===== config.mk =====
export PLATFORM = asap7
export DESIGN_NAME = pattern_monitor
export DESIGN_NICKNAME = d
export VERILOG_FILES = /design/src/rtl/pattern_monitor.sv
export SDC_FILE = /design/constraint.sdc
export NUM_CORES = 1
export LEC_CHECK = 0
export BUFFER_PORTS_ARGS = -buffer_cell BUFx2_ASAP7_75t_R
export CORE_MARGIN = 2.5
export CORE_UTILIZATION = 25
export CORNER = BC
export CTS_CLUSTER_SIZE = 28
export DETAILED_ROUTE_END_ITERATION = 16
export PLACE_DENSITY = 0.39
export SYNTH_ARGS = -nofsm -noshare
export SYNTH_HDL_FRONTEND = slang
export SYNTH_SLANG_ARGS = --single-unit

===== constraint.sdc =====
# times in ps, capacitances in fF
create_clock -name clk -period 770 [get_ports clk]
set_input_delay 38.5 -clock clk [delete_from_list [all_inputs] [get_ports clk]]
set_output_delay 38.5 -clock clk [all_outputs]
set_load 2 [all_outputs]

===== src/rtl/pattern_monitor.sv =====
// pattern_monitor: recovers direction, step and tick period of an up/down counter LED pattern,
// locks onto a steady counter and flags deviations. Stall watchdog: define PATTERN_MONITOR_WDOG_EN.
`timescale 1ns/1ps
module pattern_monitor #(
  parameter int PERIOD_BITS = 26,
  parameter int LOCK_COUNT  = 4,
  parameter int WDOG_MULT   = 4
) (
  input  logic                   clk,
  input  logic                   rst,
  input  logic                   en,
  input  logic [9:0]             pattern,
  output logic                   locked,
  output logic                   dir_up,
  output logic [9:0]             step,
  output logic [PERIOD_BITS-1:0] period,
  output logic                   fault,
  output logic                   fault_sticky
);

  // state   | meaning
  // IDLE    | disabled or just reset; gap held at 0
  // PRIME   | waiting for the first change to seed the reference
  // ACQUIRE | counting changes that match the reference
  // LOCKED  | steady counter seen; mismatches raise fault
  typedef enum logic [1:0] {IDLE, PRIME, ACQUIRE, LOCKED} state_t;

  localparam logic [PERIOD_BITS-1:0] GAP_MAX     = '1;
  localparam logic [PERIOD_BITS-1:0] GAP_ONE     = {{(PERIOD_BITS-1){1'b0}}, 1'b1};
  localparam logic [PERIOD_BITS-1:0] WDOG_MULT_V = PERIOD_BITS'(WDOG_MULT);
  localparam logic [3:0]             LOCK_LAST   = 4'(LOCK_COUNT - 1);

`ifdef PATTERN_MONITOR_WDOG_EN
  localparam bit WDOG_EN = 1'b1;
`else
  localparam bit WDOG_EN = 1'b0;
`endif

  state_t                   state, state_nxt;
  logic [9:0]               pat_q, last_q;
  logic [PERIOD_BITS-1:0]   gap;
  logic [3:0]               match_cnt;

  logic                     change;
  logic [9:0]               delta;
  logic                     meas_up;
  logic [9:0]               meas_step;
  logic                     meas_sat;
  logic [PERIOD_BITS-1:0]   meas_period;
  logic                     match;

  logic [2*PERIOD_BITS-1:0] wdog_prod;
  logic [PERIOD_BITS-1:0]   wdog_limit;
  logic                     wdog_hit;

  logic                     load_ref, cnt_clr, cnt_inc, fault_nxt, gap_clr, last_load;

  assign change      = pat_q != last_q;
  assign delta       = pat_q - last_q;
  // a half-scale jump of 512 is classified as up
  assign meas_up     = delta <= 10'd512;
  assign meas_step   = meas_up ? delta : 10'd0 - delta;
  assign meas_sat    = gap == GAP_MAX;
  assign meas_period = meas_sat ? GAP_MAX : gap + GAP_ONE;
  // a saturated interval is not a real period, so it never counts as a match
  assign match       = (meas_up == dir_up) && (meas_step == step) &&
                       (meas_period == period) && !meas_sat;

  assign wdog_prod  = {{PERIOD_BITS{1'b0}}, WDOG_MULT_V} * {{PERIOD_BITS{1'b0}}, period};
  assign wdog_limit = (|wdog_prod[2*PERIOD_BITS-1:PERIOD_BITS]) ? GAP_MAX
                                                                : wdog_prod[PERIOD_BITS-1:0];
  assign wdog_hit   = WDOG_EN && (gap >= wdog_limit);

  always_ff @(posedge clk) begin
    if (rst) state <= IDLE;
    else     state <= state_nxt;
  end

  always_comb begin
    state_nxt = state;
    if (!en) begin
      state_nxt = IDLE;
    end else begin
      case (state)
        IDLE:    state_nxt = PRIME;
        PRIME:   if (change) state_nxt = ACQUIRE;
        ACQUIRE: begin
          if (change && match && match_cnt == LOCK_LAST) state_nxt = LOCKED;
        end
        LOCKED: begin
          if (change) begin
            if (!match) state_nxt = ACQUIRE;
          end else if (wdog_hit) begin
            state_nxt = PRIME;
          end
        end
      endcase
    end
  end

  always_comb begin
    load_ref  = 1'b0;
    cnt_clr   = 1'b0;
    cnt_inc   = 1'b0;
    fault_nxt = 1'b0;
    gap_clr   = !en;
    last_load = 1'b0;
    if (en) begin
      case (state)
        IDLE: begin
          gap_clr   = 1'b1;
          last_load = 1'b1;
        end
        PRIME: begin
          if (change) begin
            load_ref  = 1'b1;
            cnt_clr   = 1'b1;
            gap_clr   = 1'b1;
            last_load = 1'b1;
          end
        end
        ACQUIRE: begin
          if (change) begin
            gap_clr   = 1'b1;
            last_load = 1'b1;
            if (match) begin
              cnt_inc = 1'b1;
            end else begin
              load_ref = 1'b1;
              cnt_clr  = 1'b1;
            end
          end
        end
        LOCKED: begin
          if (change) begin
            gap_clr   = 1'b1;
            last_load = 1'b1;
            if (!match) begin
              load_ref  = 1'b1;
              cnt_clr   = 1'b1;
              fault_nxt = 1'b1;
            end
          end else if (wdog_hit) begin
            // stalled bus: re-prime from the value already held in last_q
            fault_nxt = 1'b1;
            gap_clr   = 1'b1;
          end
        end
      endcase
    end
  end

  always_ff @(posedge clk) begin
    if (rst) begin
      pat_q        <= '0;
      last_q       <= '0;
      gap          <= '0;
      match_cnt    <= '0;
      locked       <= 1'b0;
      dir_up       <= 1'b1;
      step         <= '0;
      period       <= '0;
      fault        <= 1'b0;
      fault_sticky <= 1'b0;
    end else begin
      pat_q  <= pattern;
      locked <= state_nxt == LOCKED;
      fault  <= fault_nxt;
      if (fault_nxt) fault_sticky <= 1'b1;
      if (last_load) last_q <= pat_q;
      if (gap_clr)        gap <= '0;
      else if (!meas_sat) gap <= gap + GAP_ONE;
      if (cnt_clr)      match_cnt <= '0;
      else if (cnt_inc) match_cnt <= match_cnt + 4'd1;
      if (load_ref) begin
        dir_up <= meas_up;
        step   <= meas_step;
        period <= meas_period;
      end
    end
  end

endmodule


==> results of run 1 <==
power groups by stage:
| stage | clock network (W) | registers, W | logic [W] |
|---|---|---|---|
| finish | 0.000179 | 0.000194 | 0.000134 |
| global route | 0.000188 | 0.000195 | 0.000142 |
| CTS | 0.000183 | 0.000194 | 0.000137 |
| detailed placement | 0 | 0.000201 | 0.000135 |
| global placement | 0 | 0.000201 | 0.000135 |
| floorplan | 0 | 0.000200 | 0.000119 |
layout make-up:
class,instances,share of cell area
Clock buffer,14,0.0308
Sequential cell,92,0.284
Timing Repair Buffer,65,0.0507
Tap cell,134,0.0414
Clock inverter,2,0.00232
Inverter,68,0.0315
Multi-Input combinational cell,459,0.559
sequential cells by signal, indices dropped and copies added, names as in the netlist:
signal,cells
fault_sticky,1
state,2
pat_q,10
match_cnt,4
step,10
gap,26
last_q,10
dir_up,1
period,26
fault,1
locked,1
layer usage:
metal	share of wire	wire length, um	up-vias
M7	0	0	-
M2	0.41	865	3316
M5	0.023	49	0
M1	-	-	2343
M6	0	0	0
M3	0.51	1080	176
M4	0.054	114	42
synthesized netlist by cell type, types with 2 or more instances:
master / n / area, um^2
OAI21x1: 15 / 1.75
OA21x2: 38 / 3.88
BUFx6f: 10 / 1.46
OA211x2: 35 / 4.08
AO22x1: 6 / 0.787
OR3x1: 34 / 2.97
AOI211x1: 16 / 2.80
OA22x2: 3 / 0.437
INVx1: 68 / 2.97
AOI22x1: 2 / 0.292
OR5x1: 2 / 0.233
OR4x1: 17 / 1.74
NAND2x1: 34 / 2.97
AO32x1: 5 / 0.583
XOR2x2: 14 / 2.25
AND5x1: 4 / 0.467
XNOR2x2: 54 / 8.66
OAI22x1: 3 / 0.437
AND4x1: 15 / 1.53
AO21x1: 26 / 2.27
BUFx3: 5 / 0.437
AND2x2: 43 / 3.76
AO221x1: 2 / 0.292
NOR2x1: 25 / 2.19
OA31x2: 2 / 0.437
AOI21x1: 11 / 1.28
AND3x1: 16 / 1.40
NAND3x1: 7 / 1.12
NOR3x1: 4 / 0.642
DFFHQNx1: 92 / 26.8
OR2x2: 14 / 1.22
BUFx2: 20 / 1.46
repair_timing:
item	in CTS	in global routing
endpoints found under the hold margin	10	0
setup endpoints to repair	0	0
hold buffers	10	0
kinds of logic (layout without fill, tap and decap cells):
family / Yosys count / after routing
flip-flops: 92 / 92
AO/OA/AOI/OAI: 167 / 167
AND/OR/NAND/NOR: 221 / 221
buffers and inverters: 103 / 149
XOR/XNOR: 69 / 69
adder cells (fa/ha/maj): 2 / 2
cells in the final DEF (no fill, tap or decap), types with 17 or more instances in the layout:
cell type  netlist  layout
OR4x1           17      17
OR3x1           34      34
INVx1           68      68
AO21x1          26      26
XNOR2x2         54      54
OA21x2          38      38
BUFx2           20      62
DFFHQNx1        92      92
AND2x2          43      43
OA211x2         35      35
NAND2x1         34      34
NOR2x1          25      25
per-stage QoR:
step | setup slack [ps] | cell area [um^2]
floorplan | 376 | 85.9
global route | 264 | 94.3
detailed placement | 283 | 90.5
CTS | 284 | 94.3
global placement | 291 | 90.5
finish | 278 | 94.3
worst reg2reg max path: stages (launching register included):
cell and delay (ps):
DFFHQNx1 61, OR5x1 61, OR2x2 38, NOR3x2 28, AND2x2 52, AO21x1 28
XNOR2x2 23, AND4x1 23, AND5x2 33, AND4x1 31, BUFx3 44, OA211x2 51
AO21x1 12
how the worst max path moves through the flow:
stage | endpoint | slack [ps] | depth (start not counted)
after CTS | state[0]$_SDFF_PP0_ | 284 | 12
final | period[9]$_SDFFE_PP0P_ | 278 | 12
after global placement | state[0]$_SDFF_PP0_ | 291 | 12
after detailed placement | match_cnt[1]$_SDFFE_PP0P_ | 283 | 12
after floorplan | period[7]$_SDFFE_PP0P_ | 376 | 15
after global routing | period[9]$_SDFFE_PP0P_ | 264 | 12
==> flow_metrics.tcl, run 1 <==
set metrics [dict create \
    cp-start-kind "register" \
    postCtsSetupBuffers 0 \
    overflow 0 \
    p_per_area_mw_per_mm2 5380 \
    cts_resized 0 \
    critPathSlowestCell "DFFHQNx1" \
    stdcell_count 834 \
    synth_xor_area_frac 0.129 \
    synth-seq-cells 92 \
    worstSkewPairLatency_ps 54 \
    power.share.sequential 0.382 \
    wire_per_inst_um 2.53 \
    cap_violations 0 \
    multi_input_area_um2 52.7 \
    path_buf_inv 1 \
    numPortBuffers 52 \
    layout.nets 709 \
    synthAdderAreaFrac 0.00390 \
    antennaDiodeCount 0 \
    drive_gt1_frac 0.419 \
    track_usage 0.0455 \
    drv_slew 0 \
    hold_class "input port to register" \
    skew_ps 6.20 \
    internal_power_w 0.000367 \
    r2r_start "gap[0]$_SDFFE_PP0N_" \
    drt_wl_total_um 2110 \
    ir_drop_v 0.00144 \
    drtPass1Iterations 3 \
    cts_buffers 9 \
    end_kind "register" \
    ant_nets 0 \
    synth_compound_area_frac 0.232 \
    path_clk_slew_ps 25 \
    syn-cell-area_um2 85.9 \
    grt_first_pass_wirelength_um 3180 \
    comb_power_share 0.265 \
    synthCells 654 \
    dpl.cell_count 808 \
    post-route-drc-count 0 \
    h-tree-depth 3 \
    use_m2 0.0963 \
    worst-r2r-cell-count 12 \
    yosysSeqAreaShare 0.312 \
    grt_max_degree 50 \
    ys_warn_count 1 \
    ios 53 \
    status "completed" \
    rr_endpoint "period[9]$_SDFFE_PP0P_" \
    final.setup.tns_ps 0 \
    cts_root_buf "BUFx4" \
    start_util 0.257 \
    fin_crit_sh 0.639 \
    critical_path_peak_fanout 43 \
    synthToLayoutAreaGrowth_pct 9.85 \
    clockBufferDepth 2 \
    die_x_um 23.5 \
    post-route-util 0.282 \
    switching_share 0.277 \
    worstPathRequired_ps 813 \
    first_global_vias 5535 \
    slowest_delay_ps 61 \
    power.total_w 0.000507 \
    synth_comb_area_leader "simple AND/OR/NAND/NOR gates" \
    rows 67 \
    grtUsagem4 0.0159 \
    async_flop_share 0 \
    yosys.area_share.simple 0.249 \
    rsz0062_at_grt "false" \
    via_per_inst 7.05 \
    crit_arrival_ps 535 \
    ys_types 44 \
    worstSetupPathType "register to register" \
    hold_viol_final 0 \
    path_cells "OR5x1 > OR2x2 > NOR3x2 > AND2x2 > AO21x1 > XNOR2x2 > AND4x1 > AND5x2 > AND4x1 > BUFx3 > OA211x2 > AO21x1" \
    synthesis.nets 668 \
    cp_top_family "simple AND/OR/NAND/NOR gates" \
    dieArea_um2 554 \
    worstHoldStart "pattern[4]" \
    cts_sinks 92 \
    dp_hpwl_um 1560 \
    slew_headroom 0.622 \
    cp-startpoint "gap[0]$_SDFFE_PP0N_" \
    max_slew.worst_pin.slew_ps 121 \
    use_m3 0.0967 \
    top_usage_layer "M3" \
    fillers 1552 \
    cts_tree "done" \
    coreArea_um2 334 \
    worstHoldPathCells 3 \
    setup-violations-final 0 \
    p_switching_w 0.000140 \
    clkPwrFrac 0.353 \
    hold_end "pat_q[4]$_SDFF_PP0_" \
    vias 5877 \
    regArea_um2 26.8 \
    p_leak_nw 62.7 \
    min_period_ps 492 \
    max_freq_ghz 2.03 \
    place.gp.congestion 0.535 \
    fp.dieH_um 23.5 \
    synth_area_per_cell_um2 0.131 \
    r2r_slack_ps 278 \
    holdWs_ps 7.27 \
    drtIter0Drc 116 \
    synth_ff_type "DFFHQNx1" \
]
Power figures use the tool's default switching activity.
==> run 2: changes to the inputs <==
--- a/config.mk
+++ b/config.mk
@@ -5,13 +5,14 @@
 export SDC_FILE = /design/constraint.sdc
 export NUM_CORES = 1
 export LEC_CHECK = 0
+export ABC_AREA = 1
 export BUFFER_PORTS_ARGS = -buffer_cell BUFx2_ASAP7_75t_R
 export CORE_MARGIN = 2.5
 export CORE_UTILIZATION = 25
 export CORNER = BC
 export CTS_CLUSTER_SIZE = 28
 export DETAILED_ROUTE_END_ITERATION = 16
-export PLACE_DENSITY = 0.39
+export PLACE_DENSITY = 0.4
 export SYNTH_ARGS = -nofsm -noshare
 export SYNTH_HDL_FRONTEND = slang
 export SYNTH_SLANG_ARGS = --single-unit
==> constraint.sdc (replaced) <==
# times in ps, capacitances in fF
create_clock -name clk -period 420 [get_ports clk]
set_input_delay 21 -clock clk [delete_from_list [all_inputs] [get_ports clk]]
set_output_delay 21 -clock clk [all_outputs]
set_load 2 [all_outputs]
==> run 2 against run 1 <==
  * Total power increased by 97%
  * Die area increased by 18%
  * Flip-flop and latch count unchanged
  * First-iteration DRC count decreased by 29%
  * Final cell count increased by 37%
  * Critical path depth increased by 7
  * Clock power increased by 47%
  * Critical endpoint is now step[0]$_SDFFE_PP0P_
  * Largest cell class unchanged
==> flow_metrics.tcl, run 2 <==
set metrics [dict create \
    path_clk_slew_ps 22 \
    worstSkewPairLatency_ps 54 \
    rows 75 \
    drv_slew 0 \
    layout_commonest_cell "NOR2x1" \
    worstSetupPathType "register to register" \
    m2_length_um 991 \
    cp-startpoint "last_q[6]$_SDFFE_PP0P_" \
    synth_area_per_cell_um2 0.119 \
    cts_buffers 9 \
    end_kind "register" \
    place.gp.congestion 0.547 \
    syn-cell-area_um2 105 \
    synthToLayoutAreaGrowth_pct 13.1 \
    yosysSeqAreaShare 0.255 \
    overflow 0 \
    layout_common_cells "NOR2x1 (133), INVx1 (128), NAND2x1 (107)" \
    p_per_area_mw_per_mm2 8410 \
    critical_path_peak_fanout 13 \
    cts_tree "done" \
    rsz0062_at_grt "true" \
    synth_area_leaders "DFFHQNx1 (25%), NOR2x1 (11%), OAI21x1 (10%)" \
    vias 6797 \
    grt_max_degree 40 \
    critPathSlowestCell "DFFHQNx1" \
    dieArea_um2 652 \
    grt_first_pass_wirelength_um 3700 \
    ys_types 36 \
    yosysTopAreaCell "DFFHQNx1" \
    max_freq_ghz 2.52 \
    hold_viol_final 0 \
    fin_crit_sh 0.945 \
    synthCells 882 \
    crit_arrival_ps 441 \
    reg.largest.list "gap (26), period (26)" \
    r2r_slack_ps 23 \
    ios 53 \
    synth_ff_type "DFFHQNx1" \
    post-place-ws_ps 15.5 \
    die_x_um 25.5 \
    dp_hpwl_um 1970 \
    synth_common_cells "NOR2x1 (133), INVx1 (129), NAND2x1 (107)" \
    async_flop_share 0 \
    numPortBuffers 52 \
    power.total_w 0.00100 \
    wl_m3_um 1210 \
    layout.nets 1004 \
    clockBufferDepth 2 \
    path_cells "XOR2x2 > NOR2x1 > NAND2x1 > NOR2x1 > OAI21x1 > AOI21x1 > OAI21x1 > BUFx3 > NOR2x1 > NAND2x1 > AOI21x1 > OAI21x1 > NOR2x1 > NAND2x1 > OAI21x1 > AOI21x1 > BUFx3 > NOR2x1 > NOR2x2" \
    drtPass1Iterations 4 \
    yosysTopAreaCellShare 0.255 \
    cp-start-kind "register" \
    r2r_start "last_q[6]$_SDFFE_PP0P_" \
    drive_gt1_frac 0.331 \
    h-tree-depth 3 \
    fp.dieH_um 25.5 \
    antennaDiodeCount 0 \
    coreArea_um2 414 \
    worstPathRequired_ps 464 \
    p_leak_nw 77.0 \
    synthesis.nets 896 \
    ir_drop_v 0.00196 \
    post-route-drc-count 0 \
    slew_headroom 0.519 \
    wire_per_inst_um 2.09 \
    highest_layer "M5" \
    cap_violations 0 \
    cpMostUsedCell "NOR2x1" \
    skew_ps 3.84 \
    track_usage 0.0461 \
    ys_warn_count 1 \
    cts_root_buf "BUFx4" \
    final.setup.tns_ps 0 \
    min_period_ps 397 \
    start_util 0.254 \
    ant_nets 0 \
    max_slew.worst_pin.slew_ps 154 \
    worstHoldStart "en" \
    slowest_delay_ps 55 \
    drtIter0Drc 82 \
    status "completed" \
    synth.most_common_cell "NOR2x1" \
    first_global_vias 6700 \
    setup-violations-final 0 \
    drt_wl_total_um 2390 \
    cts_sinks 92 \
    wl_m4_um 118 \
    via_per_inst 5.94 \
    synth-seq-cells 92 \
    worst_slack_ps 22.9 \
    hold_class "input port to register" \
]
[run 2: cell types whose count changed after synthesis, moves of 31 or more]
cell     change
XNOR2x2     -43
NOR2x1     +108
NOR2x2      +43
OAI21x1     +77
OA21x2      -31
INVx1       +61
OR3x1       -32
NAND2x1     +73
AOI21x1     +34
[run 2: worst max-delay path: cells and delay by family, from the launching register on]
kind,cells,cell delay [ps]
DFF,1,55
xor gates and xnor gates,1,35
AOI/OAI and AO/OA,7,122
and+or+nand+nor,9,116
buffers and inverters,2,54
[run 2: per-layer routing]
metal	GRT usage	vias up
M3	0.0968	112
M1	-	2951
M4	0.0184	52
M2	0.0965	3682
M7	0	-
M5	0.0115	0
M6	0	0
[run 2: logic make-up (layout without fill, tap and decap cells)]
family	Yosys count	after routing	synth area share
simple gates	411	411	0.399
compound gates	168	168	0.183
buf+inv	157	270	0.0810
flops	92	92	0.255
xor+xnor	52	52	0.0792
fa+ha+maj	2	2	0.00318
[run 2: through the flow]
| stage | hold WS (ps) | instances | cell area [um^2] | util |
|---|---|---|---|---|
| finish | 6.64 | 1145 | 119 | 0.287 |
| global route | 3.45 | 1145 | 119 | 0.287 |
| CTS | 2.69 | 1144 | 119 | 0.287 |
| detailed placement | 34.9 | 1095 | 114 | 0.276 |
| global placement | 34.9 | 1095 | 114 | 0.276 |
| floorplan | 21.5 | 882 | 105 | - |
[run 2: repair_timing]
item | 4_1_cts | 5_1_grt
endpoints found under the hold margin | 15 | 0
endpoints found under the setup margin | 0 | 12
setup buffers | 0 | 1
resized for setup | 0 | 3
hold buffers | 33 | 0
[run 2: worst paths after layout]
path,to,cells past startpoint
min,match_cnt[3]$_SDFFE_PP0P_,5
min reg2reg,fault_sticky$_SDFFE_PP0P_,2
max,step[0]$_SDFFE_PP0P_,19
max reg2reg,step[0]$_SDFFE_PP0P_,19
[run 2: layout make-up]
class | count | area (um^2)
Clock inverter | 2 | 0.219
Timing Repair Buffer | 121 | 9.64
Inverter | 133 | 5.96
Fill cell | 2011 | 295
Tap cell | 150 | 4.37
Clock buffer | 14 | 2.10
Multi-Input combinational cell | 633 | 70.0
Sequential cell | 92 | 26.8
[run 2: report_power, final]
part	switching, W	leakage (nW)	internal [W]
combinational	0.000232	59.9	0.000149
clock	0.000130	2.00	0.000133
sequential	0.0000128	15.0	0.000345
total	0.000375	77.0	0.000627
==> run 3: changes to the inputs <==
--- a/config.mk
+++ b/config.mk
@@ -8,11 +8,11 @@
 export ABC_AREA = 1
 export BUFFER_PORTS_ARGS = -buffer_cell BUFx2_ASAP7_75t_R
 export CORE_MARGIN = 2.5
-export CORE_UTILIZATION = 25
+export CORE_UTILIZATION = 40
 export CORNER = BC
 export CTS_CLUSTER_SIZE = 28
 export DETAILED_ROUTE_END_ITERATION = 16
-export PLACE_DENSITY = 0.4
+export PLACE_DENSITY = 0.58
 export SYNTH_ARGS = -nofsm -noshare
 export SYNTH_HDL_FRONTEND = slang
 export SYNTH_SLANG_ARGS = --single-unit
==> run 3 against run 2 <==
  * Clock skew increased by 0.66 ps
  * First-iteration DRC count decreased by 7.3%
  * Clock-buffer cell count did not move
  * Register-to-register slack worse by 6 ps
  * Clock power is 10% lower
  * Wire length down 14%
  * Final cell count decreased by 3.9%
  * Largest power group unchanged
  * Total power is 2.8% lower
  * Design area fell by 1.8%
==> flow_metrics.tcl, run 3 (synthesis gave the netlist of run 2 again) <==
set metrics [dict create \
    status "completed" \
    switching_share 0.370 \
    post-route-drc-count 0 \
    clockBufferDepth 2 \
    skew_ps 4.50 \
    drt_wl_total_um 2060 \
    fin_crit_sh 0.959 \
    hold_class "input port to register" \
    r2r_slack_ps 17 \
    hold_end "pat_q[8]$_SDFF_PP0_" \
    coreArea_um2 257 \
    cts_root_buf "BUFx4" \
    min_period_ps 403 \
    cts_sinks 92 \
    slowest_delay_ps 41 \
    finish.instance_area_um2 117 \
    drv_slew 0 \
    comb_power_share 0.390 \
    layout_common_cells "NOR2x1 (133), INVx1 (128), NAND2x1 (107)" \
    path_clk_slew_ps 23 \
    drtIter0Drc 76 \
    rows 59 \
    cts_buffers 9 \
    drive_gt1_frac 0.321 \
    cpMostUsedCell "NAND2x1" \
    path_buf_inv 3 \
    ir_drop_v 0.00246 \
    critical_path_peak_fanout 23 \
    overflow 0 \
    max_slew.worst_pin.slew_ps 217 \
    reg.largest.list "gap (26), period (26)" \
    cts_tree "done" \
    path_cells "INVx1 > NAND2x1 > FAx1 > INVx1 > OAI21x1 > AOI21x1 > XOR2x2 > NAND2x1 > NOR2x1 > NAND2x1 > NAND2x1 > NAND2x1 > AOI21x1 > NOR2x1 > OAI21x1 > NOR2x1 > NAND2x1 > OAI21x1 > AOI21x1 > BUFx6f > AND2x2 > NOR2x1" \
    via_per_inst 6.22 \
    layout_commonest_cell "NOR2x1" \
    power.total_w 0.000973 \
    track_usage 0.0556 \
    rsz0062_at_grt "false" \
    worst-r2r-cell-count 22 \
    end_kind "register" \
    postCtsSetupBuffers 0 \
    setup-violations-final 0 \
    start_util 0.410 \
    power.share.sequential 0.367 \
    max_freq_ghz 2.48 \
    worstHoldStart "pattern[8]" \
    h-tree-depth 3 \
    dp_hpwl_um 1680 \
    numPortBuffers 52 \
    wire_per_inst_um 1.87 \
    ios 53 \
    vias 6841 \
    first_global_vias 6519 \
    drtPass1Iterations 4 \
    p_per_area_mw_per_mm2 8320 \
    wl_m3_um 1100 \
    rr_endpoint "period[6]$_SDFFE_PP0P_" \
    grt_first_pass_wirelength_um 3260 \
    ant_nets 0 \
    cp_top_family "simple AND/OR/NAND/NOR gates" \
    m2_length_um 811 \
    p_leak_nw 75.9 \
    internal_power_w 0.000613 \
    worstSetupPathType "register to register" \
    critPathSlowestCell "DFFHQNx1" \
    slew_headroom 0.321 \
    final.setup.tns_ps 0 \
    p_switching_w 0.000360 \
    crit_arrival_ps 445 \
    placed_area_um2 113 \
    synthToLayoutAreaGrowth_pct 11.0 \
    worstPathRequired_ps 462 \
    worstHoldPathCells 4 \
    cp-start-kind "register" \
    worstSkewPairLatency_ps 51 \
    antennaDiodeCount 0 \
    hold_viol_final 0 \
    r2r_start "last_q[0]$_SDFFE_PP0P_" \
    layout.nets 992 \
    fp.dieH_um 21.2 \
    wl_m4_um 98 \
    dieArea_um2 451 \
    clkPwrFrac 0.242 \
    grt_max_degree 51 \
    die_x_um 21.2 \
    place.gp.congestion 0.530 \
    cap_violations 0 \
]
==> run 3: cell count changes in the layout (fill, tap and decap cells not counted), sizes merged <==
cell	previous run	this run
INV	135	134
BUF	135	123
==> run 3: how the worst max path moves through the flow <==
stage / start / end / slack [ps] / cells past startpoint
after floorplan: last_q[0]$_SDFFE_PP0P_ / period[11]$_SDFFE_PP0P_ / 23 / 21
after global placement: last_q[0]$_SDFFE_PP0P_ / period[8]$_SDFFE_PP0P_ / 18 / 21
after detailed placement: last_q[0]$_SDFFE_PP0P_ / period[8]$_SDFFE_PP0P_ / 14 / 21
after CTS: last_q[0]$_SDFFE_PP0P_ / period[8]$_SDFFE_PP0P_ / 15 / 21
after global routing: last_q[0]$_SDFFE_PP0P_ / period[6]$_SDFFE_PP0P_ / 0.4 / 22
final: last_q[0]$_SDFFE_PP0P_ / period[6]$_SDFFE_PP0P_ / 17 / 22
==> run 3: layer usage <==
metal,global-route usage,vias up,part of all wire
M4,0.0159,38,0.048
M3,0.124,161,0.53
M1,-,2926,-
M7,0,-,0
M6,0,0,0
M5,0.0129,0,0.026
M2,0.114,3716,0.39
==> run 3: area by class of cell <==
cell class	instances	area [um^2]
multi-input combinational	633	70.0
sequential	92	26.8
fill	1394	140
timing repair buffer	109	8.69
clock buffer	14	1.94
inverter	133	5.96
clock inverter	1	0.102
tap	118	3.44
==> run 3: power by group through the flow <==
stage                     logic, W  clock network, W  registers [W]
after global routing      0.000400          0.000248       0.000358
after detailed placement  0.000378                 0       0.000371
final                     0.000380          0.000236       0.000357
after CTS                 0.000384          0.000240       0.000358
after floorplan           0.000331                 0       0.000369
after global placement    0.000378                 0       0.000371
==> run 3: through the flow <==
step           hold slack (ps)  utilization  setup WS [ps]  instances
2_1_floorplan             21.5            -           22.5        882
3_3_place_gp              34.8        0.440           18.1       1061
3_5_place_dp              34.9        0.440           13.9       1061
4_1_cts                  0.987        0.454           15.1       1099
5_1_grt                 0.0699        0.455          0.377       1100
6_report                  3.15        0.455           17.2       1100
==> run 3: worst register-to-register path: stages (launching register included) <==
cell and delay, ps:
DFFHQNx1 41, INVx1 9, NAND2x1 14, FAx1 27
INVx1 16, OAI21x1 11, AOI21x1 19, XOR2x2 33
NAND2x1 12, NOR2x1 14, NAND2x1 21, NAND2x1 14
NAND2x1 16, AOI21x1 10, NOR2x1 15, OAI21x1 15
NOR2x1 15, NAND2x1 9, OAI21x1 10, AOI21x1 12
BUFx6f 26, AND2x2 30, NOR2x1 7
==> run 3: what timing repair did <==
action / CTS / global route
endpoints found under the hold margin: 13 / 1
endpoints found under the setup margin: 0 / 1
hold buffers: 23 / 1
gates resized for setup: 0 / 1
